File: src/rtl/mips_alu_pkg.sv
// rtl/mips_alu_pkg.sv - shared width and ALUControl encodings for the MIPS ALU
package mips_alu_pkg;

   localparam int DATA_W = 32;

   localparam logic [2:0] ALU_AND = 3'b000;
   localparam logic [2:0] ALU_OR  = 3'b001;
   localparam logic [2:0] ALU_ADD = 3'b010;
   localparam logic [2:0] ALU_SUB = 3'b110;
   localparam logic [2:0] ALU_SLT = 3'b111;

endpackage

File: src/rtl/mips_alu_if.sv
// rtl/mips_alu_if.sv - operand/result bundle for mips_alu; Overflow exists only with MIPS_ALU_OVERFLOW_EN
interface mips_alu_if;
   import mips_alu_pkg::*;

   logic [DATA_W-1:0] SrcA;
   logic [DATA_W-1:0] SrcB;
   logic [2:0]        ALUControl;
   logic [DATA_W-1:0] ALUResult;
   logic              Zero;
   logic [DATA_W-1:0] ALUResultQ;
   logic              ZeroQ;
`ifdef MIPS_ALU_OVERFLOW_EN
   logic              Overflow;

   modport master (output SrcA, SrcB, ALUControl,
                   input  ALUResult, Zero, ALUResultQ, ZeroQ, Overflow);
   modport slave  (input  SrcA, SrcB, ALUControl,
                   output ALUResult, Zero, ALUResultQ, ZeroQ, Overflow);
`else
   modport master (output SrcA, SrcB, ALUControl,
                   input  ALUResult, Zero, ALUResultQ, ZeroQ);
   modport slave  (input  SrcA, SrcB, ALUControl,
                   output ALUResult, Zero, ALUResultQ, ZeroQ);
`endif

endinterface

File: src/rtl/mips_alu_addsub.sv
// rtl/mips_alu_addsub.sv - shared 32-bit adder/subtractor with signed overflow
module mips_alu_addsub
   import mips_alu_pkg::*;
(
   input  logic [DATA_W-1:0] a,
   input  logic [DATA_W-1:0] b,
   input  logic              sub,
   output logic [DATA_W-1:0] sum,
   output logic              overflow
);

   logic [DATA_W-1:0] b_eff;

   // Subtraction is a + ~b + 1: invert b and feed sub in as the carry-in.
   assign b_eff = b ^ {DATA_W{sub}};
   assign sum   = a + b_eff + {{(DATA_W-1){1'b0}}, sub};

   // Signed overflow: effective operands agree in sign but the sum does not.
   assign overflow = (a[DATA_W-1] == b_eff[DATA_W-1]) && (sum[DATA_W-1] != a[DATA_W-1]);

endmodule

File: src/rtl/mips_alu.sv
// rtl/mips_alu.sv - single-cycle MIPS ALU with registered result copy; optional MIPS_ALU_OVERFLOW_EN
module mips_alu
   import mips_alu_pkg::*;
(
   input  logic      clk,
   input  logic      reset,
   mips_alu_if.slave alu
);

   logic [DATA_W-1:0] sum;
   logic [DATA_W-1:0] result;
   logic              ovf;
   logic              sub;
   logic              zero;
   logic              slt_bit;

   // SUB and SLT both run the adder in subtract mode.
   assign sub = (alu.ALUControl == ALU_SUB) || (alu.ALUControl == ALU_SLT);

   mips_alu_addsub u_addsub (
      .a        (alu.SrcA),
      .b        (alu.SrcB),
      .sub      (sub),
      .sum      (sum),
      .overflow (ovf)
   );

   // Sign of A-B corrected for overflow gives the true signed less-than.
   assign slt_bit = sum[DATA_W-1] ^ ovf;

   // Operation decode; unused codes produce zero.
   always_comb begin
      result = '0;
      case (alu.ALUControl)
         ALU_AND: result = alu.SrcA & alu.SrcB;
         ALU_OR:  result = alu.SrcA | alu.SrcB;
         ALU_ADD: result = sum;
         ALU_SUB: result = sum;
         ALU_SLT: result = {{(DATA_W-1){1'b0}}, slt_bit};
         default: result = '0;
      endcase
   end

   assign zero          = ~|result;
   assign alu.ALUResult = result;
   assign alu.Zero      = zero;

`ifdef MIPS_ALU_OVERFLOW_EN
   assign alu.Overflow = ((alu.ALUControl == ALU_ADD) || (alu.ALUControl == ALU_SUB)) && ovf;
`endif

   // Pipeline copy of result and zero flag, loaded every cycle.
   always_ff @(posedge clk or posedge reset) begin
      if (reset) begin
         alu.ALUResultQ <= '0;
         alu.ZeroQ      <= 1'b0;
      end else begin
         alu.ALUResultQ <= result;
         alu.ZeroQ      <= zero;
      end
   end

endmodule

File: src/flat_wrapper.sv
// flat-port wrapper written by rule: the top's interface ports become plain ports
module mips_alu_flat import mips_alu_pkg::*;
  (clk, reset, alu_SrcA, alu_SrcB, alu_ALUControl, alu_ALUResult, alu_Zero, alu_ALUResultQ, alu_ZeroQ);
  mips_alu_if alu_i ();
  input  logic clk;
  input  logic reset;
  input wire logic [$bits(alu_i.SrcA)-1:0] alu_SrcA;
  input wire logic [$bits(alu_i.SrcB)-1:0] alu_SrcB;
  input wire logic [$bits(alu_i.ALUControl)-1:0] alu_ALUControl;
  output wire logic [$bits(alu_i.ALUResult)-1:0] alu_ALUResult;
  output wire logic [$bits(alu_i.Zero)-1:0] alu_Zero;
  output wire logic [$bits(alu_i.ALUResultQ)-1:0] alu_ALUResultQ;
  output wire logic [$bits(alu_i.ZeroQ)-1:0] alu_ZeroQ;
  assign alu_i.SrcA = alu_SrcA;
  assign alu_i.SrcB = alu_SrcB;
  assign alu_i.ALUControl = alu_ALUControl;
  assign alu_ALUResult = alu_i.ALUResult;
  assign alu_Zero = alu_i.Zero;
  assign alu_ALUResultQ = alu_i.ALUResultQ;
  assign alu_ZeroQ = alu_i.ZeroQ;
  mips_alu u_core (.clk(clk), .reset(reset), .alu(alu_i));
endmodule
File: config.mk
export PLATFORM = ihp-sg13g2
export DESIGN_NAME = mips_alu_flat
export DESIGN_NICKNAME = d
export VERILOG_FILES = /design/src/rtl/mips_alu_pkg.sv /design/src/rtl/mips_alu_if.sv /design/src/rtl/mips_alu_addsub.sv /design/src/rtl/mips_alu.sv /design/src/flat_wrapper.sv
export SDC_FILE = /design/constraint.sdc
export NUM_CORES = 1
export LEC_CHECK = 0
export BUFFER_PORTS_ARGS = -buffer_cell sg13g2_buf_2
export CAP_MARGIN = 20
export CORE_ASPECT_RATIO = 1.1
export CORE_MARGIN = 25
export CORE_UTILIZATION = 30
export CTS_BUF_LIST = sg13g2_buf_8
export DETAILED_ROUTE_END_ITERATION = 16
export PLACE_DENSITY = 0.58
export RECOVER_POWER = 25
export SKIP_LAST_GASP = 1
export SLEW_MARGIN = 20
export SYNTH_ARGS = -nofsm -noshare
export SYNTH_HDL_FRONTEND = slang
export SYNTH_SLANG_ARGS = --single-unit
File: constraint.sdc
create_clock -name clk -period 5.5 [get_ports clk]
set_input_delay 1.1 -clock clk [delete_from_list [all_inputs] [get_ports clk]]
set_output_delay 1.1 -clock clk [all_outputs]
set_load 0.02 [all_outputs]
==> results of run 1 <==
## worst paths after layout
check	start	cells after the start	endpoint	slack (ns)
worst max-delay path	alu_ALUControl[2]	34	alu_ALUResult[25]	0.06
worst min-delay path	reset	2	u_core.alu.ALUResultQ[1]$_DFF_PP0_	1.27
max in group asynchronous	reset	5	u_core.alu.ALUResultQ[19]$_DFF_PP0_	3.48
min in group clk	alu_ALUControl[0]	4	u_core.alu.ALUResultQ[3]$_DFF_PP0_	1.35
## power breakdown
part	total [uW]	switching [uW]	internal, uW
logic	579	343	235
registers	363	3.65	359
clock network	205	79.3	124
## through the flow
| stage | instances | TNS [ns] | hold WS [ns] | cell area, um2 | power (uW) |
|---|---|---|---|---|---|
| 2_1_floorplan | 1111 | 0 | 1.292 | 12070 | 737.1 |
| 3_3_place_gp | 1285 | -0.04970 | 1.344 | 13420 | 894.6 |
| 3_5_place_dp | 1285 | -0.1602 | 1.343 | 13420 | 899.2 |
| 4_1_cts | 1310 | 0 | 1.259 | 13800 | 1113 |
| 5_1_grt | 1363 | -0.3832 | 1.284 | 14450 | 1219 |
| 6_report | 1363 | 0 | 1.265 | 14450 | 1146 |
## registers in the layout, indices dropped and copies added, names as in the netlist
signal	flops
u_core.alu.ALUResultQ	32
u_core.alu.ZeroQ	1
## area by class of cell
class | instances | area, um2 | share of cell area [%]
multi-input combinational | 896 | 9192 | 63.60
timing repair buffer | 354 | 3045 | 21.07
sequential | 33 | 1617 | 11.19
inverter | 64 | 348.4 | 2.411
clock buffer | 9 | 212.3 | 1.469
clock inverter | 7 | 38.10 | 0.2637
## critical path, delay by kind of cell
kind	cells	cell delay (ns)
AOI/OAI and AO/OA	5	0.60
and+or+nand+nor	7	0.90
buffers and inverters	22	1.74
## cell usage after synthesis (20+ instances only)
master,number
nor4_1,20
nand2_1,115
a21oi_1,113
xnor2_1,67
and2_1,21
or2_1,20
buf_1,91
a22oi_1,30
nor2_1,95
a21o_1,30
xor2_1,25
nor3_1,28
nand4_1,23
o21ai_1,132
mux2_1,23
nand3_1,45
nand2b_1,24
dfrbpq_1,33
inv_1,64
## metal layers
metal / wire, um / GRT usage (%) / share of wire [%]
Metal2: 18000 / 17.82 / 49
Metal3: 16640 / 11.82 / 45
Metal4: 2042 / 0.1502 / 5.6
Metal5: 15 / 0 / 0.041
## kinds of logic (layout without fill, tap and decap cells)
family,Yosys count,in the layout
multiplexers,23,23
flip-flops,33,33
AO/OA/AOI/OAI,326,326
AND/OR/NAND/NOR,455,455
XOR/XNOR,92,92
buffers and inverters,182,434
## cell usage in the layout (no fill, tap or decap), types with 9 or more instances in the layout
cell type | netlist | final
buf_2 | 13 | 130
and2_1 | 21 | 19
mux2_1 | 23 | 23
buf_8 | 6 | 20
a22oi_1 | 30 | 30
nand4_1 | 23 | 23
buf_1 | 91 | 209
nand2b_1 | 24 | 23
nor3_1 | 28 | 26
nor2b_1 | 14 | 13
nor4_1 | 20 | 14
a21oi_1 | 113 | 105
a221oi_1 | 19 | 19
o21ai_1 | 132 | 132
dfrbpq_1 | 33 | 33
or2_1 | 20 | 20
or4_1 | 9 | 9
a21oi_2 | 2 | 10
inv_1 | 64 | 71
a21o_1 | 30 | 29
xnor2_1 | 67 | 67
nand2_1 | 115 | 112
xor2_1 | 25 | 25
or3_1 | 10 | 10
nor2_1 | 95 | 95
nand3_1 | 45 | 45
## timing repair
item,in CTS,in global routing
endpoints found under the setup margin,2,3
gates cloned,0,0
setup buffers,9,54
pin swaps,9,69
hold buffers,0,0
resized for setup,7,50
==> impl.org, run 1 <==
** Setup path
- Most common cell on crit path :: buf_1
- CP max stage delay :: 0.20 ns
- CP endpoint kind :: output pin
- WS Path Type :: input pin to output pin
- CP Launch Type :: input pin
- Data required time of the critical path :: 4.40 ns
- The largest individual stage delay along the critical path comes from the cell a221oi_1.
- In this run the worst path has a maximum fanout of 8.
- STA puts the critical path data arrival time at 4.34 ns.

** Power
- Leakage power summed over all cells :: 1.610 uW
- VDD sags by at most 0.002040 V.
- Dividing total power by cell area gives a power density of 79.32 nW/um2.

** Flow run
- Max-cap violations in this run came to 0.

** Logic synthesis
- Parity-gate share of the synthesized area counting xor and xnor cells :: 11.06%
- Sequential share of the synthesized area :: 13.39%
- By area the synthesized netlist is led by dfrbpq_1 13%, o21ai_1 9.9%, a21oi_1 8.5%.
- Yosys synthesis warning count :: 1
- Post-synthesis share of cell area spent on and, or, nand and nor gates :: 33.59%
- Post-synthesis compound-gate area fraction :: 26.79%
- Count of distinct cell types in the synthesized netlist :: 38
- Gate count of the mapped netlist :: 1,111
- Net Count, Synth :: 1,180
- Number of synthesized register bits :: 33
- After synthesis, the largest family of logic cells by area is simple AND/OR/NAND/NOR gates.
- In the synthesized netlist, mux cells make up 3.456% of the area.
- Cell type with the largest total area after synthesis :: dfrbpq_1
- The synthesized netlist occupies a cell area of 12,070 um2.
- Top flip-flop cell by instance count after synthesis :: dfrbpq_1
- Post-synthesis area per instance :: 10.87 um2
- The top cell type by area accounts for 13.39% of the synthesized area.

** Die
- Number of top-level pins :: 135
- Number of tap instances :: 0
- Die Ht :: 260.4 um
- Core ar. :: 39,620 um2
- The initialized floorplan defines 55 standard-cell rows.
- Full die area :: 62,830 um2
- The initial utilization of the core area, before any placement, comes to 30.48%.
- Chip width :: 241.3 um

** CTS
- No sink is reached through more buffers than the 2 on the longest clock path.
- H-tree depth :: 3
- Clock net sink count :: 33
- After clock tree synthesis, the clock-pin slew on the worst setup and hold paths is 0.03 ns.
- CTS root buffer :: buf_8
- TritonCTS clock tree :: done
- In this run, CTS created clock tree buffers numbering 9.

** STA
- The final-report max-slew violation count was 0.
- After layout, the worst path uses 98.87% of the clock period.
- Pins over their fanout limit :: 0
- The hold violation count in the final report is 0.
- Setup repair after global routing could not meet its margin everywhere.
- Setup violations remaining at the end of the flow were counted as 0.
- Maximum frequency from static timing analysis :: 0.1839 GHz
- Final worst slack :: 0.06241 ns
- Shortest period the worst path allows :: 5.438 ns
- Relative slew slack :: 85.88%
- For the pin with the worst max-slew slack, the measured transition is 0.3540 ns.

** Global route
- The number of antenna violations at the first check in global routing is 0.
- Overall track demand over capacity in global routing :: 7.301%
- Global-route wire length before repair :: 54,400 um
- Number of global-route vias before repair :: 8,024
- Total grt overflow :: 0
- Entering global routing, the biggest net connects 9 pins.

** Routing
- The detailed router placed 8,630 vias in this run.
- After detailed routing, the number of remaining DRC violations is 0.
- After detailed routing, the average wire length per cell comes to 26.92 um.
- Number of design-rule violations left by the first detailed-router iteration :: 536
- Total wirelength of the detailed-routed design :: 36,700 um
- Number of iterations in the first detailed-routing pass :: 5
- Once detail routing completed, the nets flagged for antenna violations numbered 0.
- After detailed routing, the number of vias per cell comes to 6.332.

** Final layout
- The final layout contains 1,427 nets.
- Synthesis-to-finish area growth :: 19.68%
- # diodes :: 0
- Ratio of cells with drive above 1 in the final layout :: 13.87%
- Number of filler instances in the final layout :: 2,773
- Cells fill 36.48% of the core in the end.

** Placed design
- Routability-driven placement finished with a final weighted congestion of 0.5503.
- In this run the tool buffered the top-level ports with 134 buffer cells.
- The wire-length estimate of the detail-placed layout is 30,110 um.
- Post-placement worst setup slack :: -0.1183 ns

** Run status
- The flow ran to the end, and the final reports show no timing, DRC or antenna violations.

** Min path
- Class of the most critical hold timing path :: input pin to async pin
No activity file was read; power rests on OpenSTA's default activity.
==> inputs of run 2 (changes only) <==
CORE_UTILIZATION = 47   (was 30)
CTS_BUF_LIST = unset   (was sg13g2_buf_8)
PLACE_DENSITY = 0.78   (was 0.58)
==> impl.org, run 2 (synthesis gave the netlist of run 1 again) <==
** Final layout
- The sequential cell area in the final layout came to 1617 um2 (unchanged).
- The final standard cell utilization of the core came to 56.60% (+20 points).
- In the final layout, the registers with the most flip-flops are u_core.alu.ALUResultQ x32, u_core.alu.ZeroQ x1.
- Ratio of cells with drive above 1 in the final layout :: 14.10% (+0.23 points)
- Layout Cells excl Fill :: 1,355 (-0.59%)
- The area used by multi-input combinational logic came to 9201 um2 (about the same).
- Number of nets in the layout :: 1,419 (-0.56%)
- Register ranked first by flip-flop count :: u_core.alu.ALUResultQ
- The number of fillers in the final layout was 1,546 (-44%).
- Commonest non-fill, non-tap cell in the layout :: buf_1
- In the layout the commonest cells are 200 x buf_1, 136 x buf_2, 132 x o21ai_1.
- The antenna cell count was 0 (unchanged).
- Number of flip-flops under the largest register name :: 32 (unchanged)
- Synthesis-to-finish area growth :: 18.63%

** Die
- Number of top-level pins :: 135 (unchanged)
- The starting density of the core is 47.71% (+17 points).
- Number of tap instances :: 0 (unchanged)
- The x dimension of the die was 202.8 um (-16%).
- Full die area :: 44,240 um2 (-30%)
- Die Ht :: 218.1 um (-16%)
- The number of placement rows came to 44 (-20%).
- The area inside the core boundary was 25,310 um2 (-36%).

** Global route
- Number of global-route vias before repair :: 7,760 (-3.3%)
- Overall track demand over capacity in global routing :: 9.653% (+2.4 points)
- Total grt overflow :: 0 (unchanged)
- Number of antenna violations at the first check in global routing :: 0 (unchanged)
- Global-route wire length before repair :: 50,750 um (-6.7%)
- Largest net degree at the start of global routing :: 9 (unchanged)

** Run status
- Failing checks :: negative setup slack
- The run finished, with violations left.

** Routing
- Wire length on Metal3 :: 13,940 um (-16%)
- The wire length after detailed routing was 34,040 um (-7.2%).
- Metal4 Routed Length :: 3040 um (+49%)
- The remaining antenna violation count came to 0 (unchanged).
- Routed signal wires occupy layers up through Metal5.
- Routed wirelength normalized by instance count :: 25.12 um (-6.7%)
- The number of violations reported at the end of detailed-routing iteration 0 came to 776 (+45%).
- Post-route Metal2 wirelength :: 17,060 um (-5.2%)
- The number of DRC violations after detailed routing was 0 (unchanged).
- Number of iterations in the first detailed-routing pass :: 7 (+2)
- The post-detailed-route via-to-cell ratio came to 6.410 (+1.2%).
- Via count of the routed design :: 8,686 (+0.65%)

** STA
- Maximum frequency from static timing analysis :: 0.1808 GHz (-1.7%)
- The worst hold slack is 1.261 ns (-0.004620 ns).
- The worst slew slack as a fraction of its limit was 84.07% (-1.8 points).
- Setup repair after global routing could not meet its margin everywhere.
- Final clock period utilization by the worst path :: 100.6% (+1.7 points)
- The least setup slack across all paths after layout came to -0.03154 ns (-0.09395 ns).
- The number of max-fanout violations in the final report is 0 (unchanged).
- The final-report setup violation count was 1 (+1).
- The minimum clock period after layout was 5.532 ns (+0.09395 ns).
- The final-report max-slew violation count is 0 (unchanged).
- The hold violation count in the final report was 0 (unchanged).
- Transition time of the tightest slew-check pin :: 0.3995 ns (+0.04548 ns)

** Setup path
- CP max stage delay :: 0.23 ns (+0.03 ns)
- Maximum net fanout on the critical path :: 7 (-1)
- The number of buffers and inverters on the critical path was 6 (-73%).
- STA classifies the critical path endpoint as an output pin.
- The arrival time at the worst endpoint is 4.43 ns (+0.09 ns).
- The critical path goes through buf_16 -> and2_2 -> buf_1 -> mux2_1 -> a22oi_1 -> nand3_1 -> and4_1 -> nor3_2 -> a21oi_1 -> or4_1 -> a221oi_1 -> buf_2 -> buf_4 -> o21ai_1 -> o21ai_1 -> a221oi_1 -> buf_2 -> xnor2_1 -> xnor2_1 -> a221oi_1 -> nand4_1 -> or4_1 -> nor4_2 -> buf_2.
- The worst setup path is launched from an input pin.
- Grouping stages by cell kind, the critical path spends the most delay in simple AND/OR/NAND/NOR gates.
- WS Path Type :: input pin to output pin
- Data required time of the critical path :: 4.40 ns (about the same)
- The largest individual stage delay along the critical path comes from the cell or4_1.

** Placed design
- The HPWL after detailed placement came to 27,700 um (-8.0%).
- The number of placed instances, taps included was 1,284 (-0.078%).
- Quantity of I/O buffers inserted on ports :: 134 (unchanged)
- Routability congestion estimate from global placement :: 0.5383 (-2.2%)
- Post-placement worst setup slack :: -0.08405 ns (+0.03425 ns)

** CTS
- The clock slew at the register clock pins of the worst setup and hold paths is 0.03 ns (about the same).
- H-tree depth :: 3 (unchanged)
- The number of buffers added by the clock tree synthesis step came to 9 (unchanged).
- The buffer depth of the longest clock path came to 2 (unchanged).
- CTS root buffer :: buf_8
- TritonCTS built the clock tree.
- Clock net sink count :: 33 (unchanged)
- Number of hold buffers added after CTS :: 0 (unchanged)

** Min path
- Class of the most critical hold timing path :: input pin to async pin

** Flow run
- Max-capacitance violation count :: 0 (unchanged)

** Power
- Total power per unit cell area :: 79.13 nW/um2 (-0.24%)
- Maximum resistive drop on vdd :: 0.001617 V (-21%)
- The leakage power figure was 0.7460 uW (-54%).
- The total power draw came to 1133 uW (-1.1%).
## run 2: changes by cell type in the layout (fill, tap and decap cells not counted), sizes merged
cell / change
buf: -8
## run 2: layer usage
metal	global-route usage, %	vias to the layer above
Metal2	25.32	3875
Metal5	0	-
Metal4	0.3549	2
Metal3	14.20	478
Metal1	-	4331
## run 2: layout make-up
type	count	share of cell area (%)
Multi-Input combinational cell	896	64.23
Timing Repair Buffer	346	20.29
Sequential cell	33	11.29
Inverter	64	2.445
Clock buffer	9	1.482
Clock inverter	7	0.2660
## run 2: repair_timing
item                                    4_1_cts  5_1_grt
resized for setup                             1       46
endpoints found under the setup margin        1        3
pin swaps                                     3       60
setup buffers                                 4       51
## run 2: worst paths after layout
path                                                  endpoint              start  slack, ns  cells past startpoint
worst max-delay path                                  alu_Zero  alu_ALUControl[1]      -0.03                     24
worst min-delay path       u_core.alu.ALUResultQ[31]$_DFF_PP0_              reset       1.26                      2
max in group asynchronous   u_core.alu.ALUResultQ[5]$_DFF_PP0_              reset       3.64                      4
min in group clk           u_core.alu.ALUResultQ[16]$_DFF_PP0_       alu_SrcB[16]       1.31                      5
## run 2: power breakdown
part	total, uW	switching (uW)	internal (uW)
combinational	561	332	229
sequential	363	3.61	359
clock	209	84.9	124
total	1130	420	712
## run 2: stage by stage
| stage | setup TNS, ns | area [um2] |
|---|---|---|
| 4_1_cts | 0 | 13680 |
| 6_report | -0.03154 | 14320 |
| 3_3_place_gp | -0.07390 | 13400 |
| 5_1_grt | -0.4775 | 14320 |
| 2_1_floorplan | 0 | 12070 |
| 3_5_place_dp | -0.08405 | 13400 |
